<file path="src/rtl/adaptive_threshold_if.sv">
// adaptive_threshold_if: start/status handshake plus source, mean and result memory ports.
interface adaptive_threshold_if #(
    parameter int WIDTH_BITS  = 8,
    parameter int HEIGHT_BITS = 8
);
    logic                   start;
    logic                   busy;
    logic                   finished;
    logic [WIDTH_BITS-1:0]  oImageCol;
    logic [HEIGHT_BITS-1:0] oImageRow;
    logic [7:0]             iImageData;
    logic [WIDTH_BITS-1:0]  oMeanCol;
    logic [HEIGHT_BITS-1:0] oMeanRow;
    logic [7:0]             iMeanData;
    logic [WIDTH_BITS-1:0]  oResultCol;
    logic [HEIGHT_BITS-1:0] oResultRow;
    logic [7:0]             oResultData;
    logic                   oResultWren;

    modport master (
        input  start, iImageData, iMeanData,
        output busy, finished, oImageCol, oImageRow, oMeanCol, oMeanRow,
               oResultCol, oResultRow, oResultData, oResultWren
    );

    modport slave (
        output start, iImageData, iMeanData,
        input  busy, finished, oImageCol, oImageRow, oMeanCol, oMeanRow,
               oResultCol, oResultRow, oResultData, oResultWren
    );
endinterface

</file>
<file path="src/rtl/adaptive_threshold.sv">
// adaptive_threshold: binarises each pixel against its 3x3 local mean, one pixel per clock.
// Optional ADAPTIVE_THRESHOLD_OFFSET_EN lowers the threshold by C, saturating at 0.
module adaptive_threshold #(
    parameter int         WIDTH_BITS  = 8,
    parameter int         HEIGHT_BITS = 8,
    parameter int         WIDTH       = 2**WIDTH_BITS,
    parameter int         HEIGHT      = 2**HEIGHT_BITS,
    parameter logic [7:0] C           = 8'd2
) (
    input logic                  clock,
    input logic                  reset,
    adaptive_threshold_if.master bus
);
    localparam int              PB   = WIDTH_BITS + HEIGHT_BITS;
    localparam logic [PB-1:0]   LAST = PB'(WIDTH * HEIGHT - 1);

    typedef enum logic [1:0] {IDLE, RUN, DRAIN, DONE} state_t;

    state_t          r_state, w_next;
    logic [PB-1:0]   r_rd_pos, r_wr_pos, r_res_pos;
    logic            r_rd_valid, r_wren;
    logic [7:0]      r_res_data, w_thr;
    logic            w_fg;

`ifdef ADAPTIVE_THRESHOLD_OFFSET_EN
    logic signed [8:0] w_diff;
    assign w_diff = $signed({1'b0, bus.iMeanData}) - $signed({1'b0, C});
    assign w_thr  = w_diff[8] ? 8'd0 : w_diff[7:0];
`else
    logic w_unused_c;
    assign w_unused_c = ^C;
    assign w_thr      = bus.iMeanData;
`endif

    assign w_fg = {1'b0, bus.iImageData} > {1'b0, w_thr};

    always_ff @(posedge clock or negedge reset)
        if (!reset) r_state <= IDLE;
        else        r_state <= w_next;

    // DONE holds until the final strobe has retired so finished is never skipped
    always_comb begin
        w_next = r_state;
        case (r_state)
            IDLE:    w_next = bus.start ? RUN : IDLE;
            RUN:     w_next = (r_rd_pos == LAST) ? DRAIN : RUN;
            DRAIN:   w_next = DONE;
            DONE:    w_next = (!bus.start && !r_wren) ? IDLE : DONE;
            default: w_next = IDLE;
        endcase
    end

    always_ff @(posedge clock or negedge reset) begin
        if (!reset) begin
            r_rd_pos   <= '0;
            r_wr_pos   <= '0;
            r_rd_valid <= 1'b0;
            r_wren     <= 1'b0;
            r_res_pos  <= '0;
            r_res_data <= 8'd0;
        end else begin
            r_rd_pos   <= (r_state == IDLE) ? '0 :
                          (r_state == RUN && r_rd_pos != LAST) ? r_rd_pos + 1'b1 : r_rd_pos;
            r_wr_pos   <= r_rd_pos;
            r_rd_valid <= (r_state == RUN);
            r_wren     <= r_rd_valid;
            if (r_rd_valid) begin
                r_res_pos  <= r_wr_pos;
                r_res_data <= w_fg ? 8'hFF : 8'h00;
            end
        end
    end

    assign bus.oImageCol   = r_rd_pos[WIDTH_BITS-1:0];
    assign bus.oImageRow   = r_rd_pos[PB-1:WIDTH_BITS];
    assign bus.oMeanCol    = r_rd_pos[WIDTH_BITS-1:0];
    assign bus.oMeanRow    = r_rd_pos[PB-1:WIDTH_BITS];
    assign bus.oResultCol  = r_res_pos[WIDTH_BITS-1:0];
    assign bus.oResultRow  = r_res_pos[PB-1:WIDTH_BITS];
    assign bus.oResultData = r_res_data;
    assign bus.oResultWren = r_wren;
    assign bus.busy        = (r_state == RUN) || (r_state == DRAIN) || r_wren;
    assign bus.finished    = (r_state == DONE) && !r_wren;
endmodule

</file>
<file path="src/flat_wrapper.sv">
// flat-port wrapper written by rule: the top's interface ports become plain ports
module adaptive_threshold_flat 
#(
    parameter int         WIDTH_BITS  = 8,
    parameter int         HEIGHT_BITS = 8,
    parameter int         WIDTH       = 2**WIDTH_BITS,
    parameter int         HEIGHT      = 2**HEIGHT_BITS,
    parameter logic [7:0] C           = 8'd2
)
  (clock, reset, bus_start, bus_iImageData, bus_iMeanData, bus_busy, bus_finished, bus_oImageCol, bus_oImageRow, bus_oMeanCol, bus_oMeanRow, bus_oResultCol, bus_oResultRow, bus_oResultData, bus_oResultWren);
  adaptive_threshold_if #(.WIDTH_BITS(WIDTH_BITS), .HEIGHT_BITS(HEIGHT_BITS)) bus_i ();
  input logic clock;
  input logic reset;
  input wire logic [$bits(bus_i.start)-1:0] bus_start;
  input wire logic [$bits(bus_i.iImageData)-1:0] bus_iImageData;
  input wire logic [$bits(bus_i.iMeanData)-1:0] bus_iMeanData;
  output wire logic [$bits(bus_i.busy)-1:0] bus_busy;
  output wire logic [$bits(bus_i.finished)-1:0] bus_finished;
  output wire logic [$bits(bus_i.oImageCol)-1:0] bus_oImageCol;
  output wire logic [$bits(bus_i.oImageRow)-1:0] bus_oImageRow;
  output wire logic [$bits(bus_i.oMeanCol)-1:0] bus_oMeanCol;
  output wire logic [$bits(bus_i.oMeanRow)-1:0] bus_oMeanRow;
  output wire logic [$bits(bus_i.oResultCol)-1:0] bus_oResultCol;
  output wire logic [$bits(bus_i.oResultRow)-1:0] bus_oResultRow;
  output wire logic [$bits(bus_i.oResultData)-1:0] bus_oResultData;
  output wire logic [$bits(bus_i.oResultWren)-1:0] bus_oResultWren;
  assign bus_i.start = bus_start;
  assign bus_i.iImageData = bus_iImageData;
  assign bus_i.iMeanData = bus_iMeanData;
  assign bus_busy = bus_i.busy;
  assign bus_finished = bus_i.finished;
  assign bus_oImageCol = bus_i.oImageCol;
  assign bus_oImageRow = bus_i.oImageRow;
  assign bus_oMeanCol = bus_i.oMeanCol;
  assign bus_oMeanRow = bus_i.oMeanRow;
  assign bus_oResultCol = bus_i.oResultCol;
  assign bus_oResultRow = bus_i.oResultRow;
  assign bus_oResultData = bus_i.oResultData;
  assign bus_oResultWren = bus_i.oResultWren;
  adaptive_threshold #(.WIDTH_BITS(WIDTH_BITS), .HEIGHT_BITS(HEIGHT_BITS), .WIDTH(WIDTH), .HEIGHT(HEIGHT), .C(C)) u_core (.clock(clock), .reset(reset), .bus(bus_i));
endmodule
</file>
<file path="config.mk">
export PLATFORM = asap7
export DESIGN_NAME = adaptive_threshold_flat
export DESIGN_NICKNAME = d
export VERILOG_FILES = /design/src/rtl/adaptive_threshold_if.sv /design/src/rtl/adaptive_threshold.sv /design/src/flat_wrapper.sv
export SDC_FILE = /design/constraint.sdc
export NUM_CORES = 1
export LEC_CHECK = 0
export BUFFER_PORTS_ARGS = -buffer_cell BUFx2_ASAP7_75t_R
export CAP_MARGIN = 20
export CORE_MARGIN = 1.5
export CORE_UTILIZATION = 50
export CORNER = TC
export DETAILED_ROUTE_END_ITERATION = 16
export MAX_ROUTING_LAYER = M5
export PLACE_DENSITY = 0.77
export REMOVE_ABC_BUFFERS = 1
export SLEW_MARGIN = 20
export SYNTH_ARGS = -nofsm -noshare
export SYNTH_HDL_FRONTEND = slang
export SYNTH_SLANG_ARGS = --single-unit
</file>
<file path="constraint.sdc">
# times in ps, capacitances in fF
create_clock -name clock -period 360 [get_ports clock]
set_clock_uncertainty 15 [all_clocks]
set_input_delay 72 -clock clock [delete_from_list [all_inputs] [get_ports clock]]
set_output_delay 72 -clock clock [all_outputs]
set_load 2 [all_outputs]
</file>
[Yosys cells after proc, flatten, opt, wreduce, memory -nomap -nowiden]
Index checks and enable logic that the tools add are counted.
Operators by class
  add/subtract/negate cells: 1
  multiply operators: 0
  divide/modulo/power cells: 0
  $lt $le $gt $ge: 1
  equal/unequal tests: 5
  shift operators: 0
  multiplexer cells: 7
  bitwise operators: 0
  reduce and logical (&&, ||, !) cells: 9
Operator list (count)
  $mux W16: 2
  $add A16 B1 Y16 const B: 1
  $eq A16 B16 Y1 const B: 1
  $ne A16 B16 Y1 const B: 1
  $gt A8 B8 Y1: 1
  $mux W8: 1
  $pmux W2 S4: 1
  $eq A2 B2 Y1 const B: 2
  $mux W2: 2
  $logic_and A1 B1 Y1: 3
  $eq A2 B1 Y1 const B: 1
  $logic_not A1 Y1: 2
  $logic_not A2 Y1: 1
  $logic_or A1 B1 Y1: 2
  $reduce_bool A2 Y1: 1
  $mux W1: 1
Word-level totals
  bits in registers: 60
  bits in latches: 0
  bits in writable memories: 0
  bits in read-only memories: 0
  output and inout port bits: 59
  word-level logic and storage cells: 30
  memories: 0

[Depth between registers and ports, before layout]
  depth in word-level cells: 4
  depth in mapped cells: 7
  depth with buffers taken out: 6

[Worst setup path before layout]
No wires, ideal clock.
  kind: register -> register
  from: register u_core.r_rd_pos[0]
  to: register u_core.r_rd_pos[6]
  library setup time: 28.0 ps
  data arrival time: 277.4 ps
  required time: 317.0 ps
  path slack: 39.6 ps
  cell stages (with the launch flop): 8
  buffers on the path: 2
  cells stage by stage: DFFASRHQNx1 -> OR5x1 -> BUFx6f -> OR4x2 -> BUFx6f -> AND3x1 -> OR2x2 -> OAI21x1
Between the ends
  word-level cells in the longest chain between the ends: 3
  elaborated cells between the ends (all ways): 6
  classes of those cells: add/sub (1); eq/ne (1); mux (2); reduce/logical (2)
RTL lines
  from (decl): line adaptive_threshold.sv:20  | logic [PB-1:0] r_rd_pos, r_wr_pos, r_res_pos;
  from (signal assigned): line adaptive_threshold.sv:62  | r_rd_pos <= (r_state == IDLE) ? '0 :
  $add A16 B1 Y16 or $ne A16 B16 Y1 (tied branches): line adaptive_threshold.sv:63  | (r_state == RUN && r_rd_pos != LAST) ? r_rd_pos + 1'b1 : r_rd_pos;
  $mux W16 or $logic_and A1 B1 Y1 (tied branches): line adaptive_threshold.sv:63
  $mux W16 or $reduce_bool A2 Y1 (tied branches)
Parallel ways exist; a longest one is shown, timed or not. The select of a mux whose other input is x is not followed.
A chain may end at the register's enable or synchronous reset.

[Worst setup path in the final report]
  from: register u_core.r_state[0]
  to: output bus_busy
Between the ends
  word-level cells in the longest chain between the ends: 3
  elaborated cells between the ends (all ways): 4
  classes of those cells: eq/ne (2); reduce/logical (2)
RTL lines
  from (decl): line adaptive_threshold.sv:19  | state_t r_state, w_next;
  from (signal assigned): line adaptive_threshold.sv:39  | else r_state <= w_next;
  $eq A2 B1 Y1 or $eq A2 B2 Y1 (tied branches): line adaptive_threshold.sv:82  | assign bus.busy = (r_state == RUN) || (r_state == DRAIN) || r_wren;
  $logic_or A1 B1 Y1 (*) (2 in a row): line adaptive_threshold.sv:82
  to (decl): line flat_wrapper.sv:17  | output wire logic [$bits(bus_i.busy)-1:0] bus_busy;
Mark *: on every way between the ends. The rest lies on a longest branch, timed or not.

==> flow_metrics.py <==
metrics = {
    "status": {
        "status": "complete, no violations",
    },
    "timing": {
        "post-route-min-period_ps": 335,
        "worstMarginPinSlew_ps": 103,
        "setup_viol": 0,
        "post-route-period-util_pct": 92.9,
        "slew_violations": 0,
        "relSlewSlack_pct": 67.8,
        "finalSetupTns_ps": 0,
        "fmaxAchievable_mhz": 2990,
        "grt_setup_unrepaired": "false",
        "hold_violations": 0,
    },
    "floorplan": {
        "die_w_um": 11.8,
        "chipHeight_um": 11.8,
        "core_um2": 75.6,
        "num_rows": 32,
        "start_util_pct": 50.9,
        "die-area_um2": 139,
        "ios": 78,
    },
    "drt": {
        "via_per_inst": 6.02,
        "drc": 0,
        "first_pass_iters": 3,
        "routed_wl_um": 725,
        "ant_nets": 0,
        "num_vias": 2671,
        "wire_per_inst_um": 1.63,
        "drtIter0Drc": 75,
    },
    "worst_setup_path": {
        "worstSetupStartpointType": "flop",
        "required_ps": 273,
        "worstPathMaxFanout": 11,
        "slowest_stage": "DFFASRHQNx1",
        "cp_cell_sequence": "BUFx3 -> NAND2x1 -> AO21x1 -> BUFx2",
        "worstSetupPathType": "flop to primary output",
        "cp.arrival_ps": 248,
        "slowest_delay_ps": 70,
        "end_kind": "primary output",
        "r2r-start": "u_core.r_rd_pos[5]",
        "critPathBufInv": 2,
        "rr_worst_depth": 5,
        "cp_top_family": "flip-flops",
        "cp.depth": 4,
        "crit_start": "u_core.r_state[0]",
    },
    "yosys": {
        "ys.flop_type": "DFFASRHQNx1",
        "netlist_instances": 264,
        "synth_seq_area_share_pct": 52.2,
        "synth_area_um2": 38.5,
        "netlist-cell-type-count": 37,
        "synth-seq-cells": 53,
        "synth_warnings": 1,
        "async_flop_share_pct": 100,
        "syn_area_per_cell_um2": 0.146,
    },
    "placed_design": {
        "gp_congestion": 0.566,
        "portBuffers": 77,
        "placed_cell_area_um2": 46.3,
        "dp_hpwl_um": 567,
        "dp.cells": 431,
    },
    "global_routing": {
        "grt_pass1_wl_um": 1170,
        "grt_pass1_vias": 2545,
        "grt_usage_pct": 8.41,
        "grt_overflow_total": 0,
        "grt_max_degree": 54,
    },
    "pwr": {
        "ir_worst_vdd_mv": 2.58,
        "p_per_area_mw_per_mm2": 8610,
        "p_leak_nw": 33.9,
    },
    "final_layout": {
        "area_growth_syn_to_layout_pct": 23.9,
        "drive_above_1_share_pct": 38.2,
        "fin_area_um2": 47.7,
        "final_cells": 444,
        "final_net_count": 398,
        "final_cell_mix": "BUFx2, DFFASRHQNx1, TIEHIx1, INVx1, NAND2x1",
        "final_common_cell": "BUFx2",
        "n_antenna_cell": 0,
    },
    "cts": {
        "cts_max_path_buffers": 2,
        "clk_latency_ps": 60,
        "cts.reportedPaths.clkPinSlew_ps": 49,
        "cts-root-buf": "BUFx2",
        "cts_sinks": 53,
        "cts_tree": "done",
        "htree_levels": 2,
        "cts_resized": 0,
        "numCtsBuffers": 5,
    },
    "job": {
        "cap_violations": 0,
    },
    "worst_hold_path": {
        "hold_path_class": "primary input to asynchronous set/reset pin",
    },
}
[per-layer routing]
metal | wire (um) | GRT usage (%) | part of all wire, %
M7 | 0 | - | 0
M4 | 53 | 1.86 | 7.3
M2 | 244 | 12.9 | 34
M6 | 0 | - | 0
M3 | 364 | 13.6 | 50
M5 | 62 | 3.15 | 8.6
[stage by stage]
| step | util (%) | power [W] | setup slack [ps] | hold WS, ps |
|---|---|---|---|---|
| 6_report | 63.1 | 0.000411 | 25.5 | 9.42 |
| 5_1_grt | 63.1 | 0.000428 | 15.0 | 7.15 |
| 4_1_cts | 62.2 | 0.000412 | 2.69 | 26.5 |
| 3_5_place_dp | 61.3 | 0.000339 | 41.5 | 44.3 |
| 3_3_place_gp | 61.3 | 0.000337 | 46.0 | 44.6 |
| 2_1_floorplan | - | 0.000282 | 27.5 | 35.8 |
[registers in the layout (all words and copies together), names as in the netlist]
name and flops:
u_core.r_rd_pos 16, u_core.r_rd_valid 1, u_core.r_res_pos 16, u_core.bus.oResultData 1, u_core.r_wr_pos 16, u_core.r_state 2, u_core.bus.oResultWren 1
[synth_stat cells (3+ instances only)]
| library cell | number | area [um^2] |
|---|---|---|
| OAI21x1 | 8 | 0.933 |
| OR4x2 | 3 | 0.350 |
| DFFASRHQNx1 | 53 | 20.1 |
| AND2x2 | 7 | 0.612 |
| NAND2x1 | 22 | 1.92 |
| XOR2x2 | 3 | 0.481 |
| OR2x2 | 3 | 0.262 |
| OA21x2 | 18 | 1.84 |
| OR3x1 | 5 | 0.437 |
| XNOR2x2 | 4 | 0.642 |
| INVx1 | 44 | 1.92 |
| AO21x1 | 14 | 1.22 |
| AND3x1 | 11 | 0.962 |
| AO21x2 | 3 | 0.306 |
| BUFx2 | 29 | 2.11 |
| OR4x1 | 6 | 0.612 |
| NOR2x1 | 5 | 0.437 |
[logic make-up after synthesis]
logic type	count (synthesis)	share of synthesized area [%]
adders and majority gates	1	0.341
buffers and inverters	76	11.4
AOI/OAI and AO/OA	54	15.2
other	1	0.114
DFF	53	52.2
and+or+nand+nor	72	17.9
xor gates and xnor gates	7	2.92
[worst reg2reg max path: stages, from the launching register on]
cell         delay (ps)
DFFASRHQNx1          86
OR3x1                51
OR4x2                74
NAND2x2              33
OR2x2                29
AND3x1               24
[final timing paths]
kind                                  endpoint  slack [ps]
hold reg to reg             u_core.r_rd_pos[6]          41
setup / recovery                      bus_busy          25
min in group clock           u_core.r_state[0]          28
max in group asynchronous  u_core.r_rd_pos[10]         215
setup reg to reg            u_core.r_rd_pos[4]          31
hold / removal              u_core.r_wr_pos[7]           9
[cell type report]
type / count / area [um^2]
Sequential cell: 53 / 20.1
Tap cell: 64 / 1.87
Inverter: 45 / 1.98
Fill cell: 431 / 27.9
Multi-Input combinational cell: 134 / 14.0
Timing Repair Buffer: 87 / 6.85
Tie cell: 53 / 2.32
Clock inverter: 3 / 0.262
Clock buffer: 5 / 0.365
[timing repair]
| item | 4_1_cts | 5_1_grt |
|---|---|---|
| hold endpoints to repair | 0 | 15 |
| hold buffers | 0 | 1 |
| setup buffers | 0 | 2 |
| setup endpoints to repair | 0 | 1 |
[power by group]
part | switching [W] | internal, W | leakage (nW)
Clock | 0.0000580 | 0.0000186 | 0.648
Combinational | 0.0000839 | 0.0000744 | 25.1
Sequential | 0.0000156 | 0.000161 | 8.18
Total | 0.000157 | 0.000254 | 33.9
No activity file was read; power rests on OpenSTA's default activity.
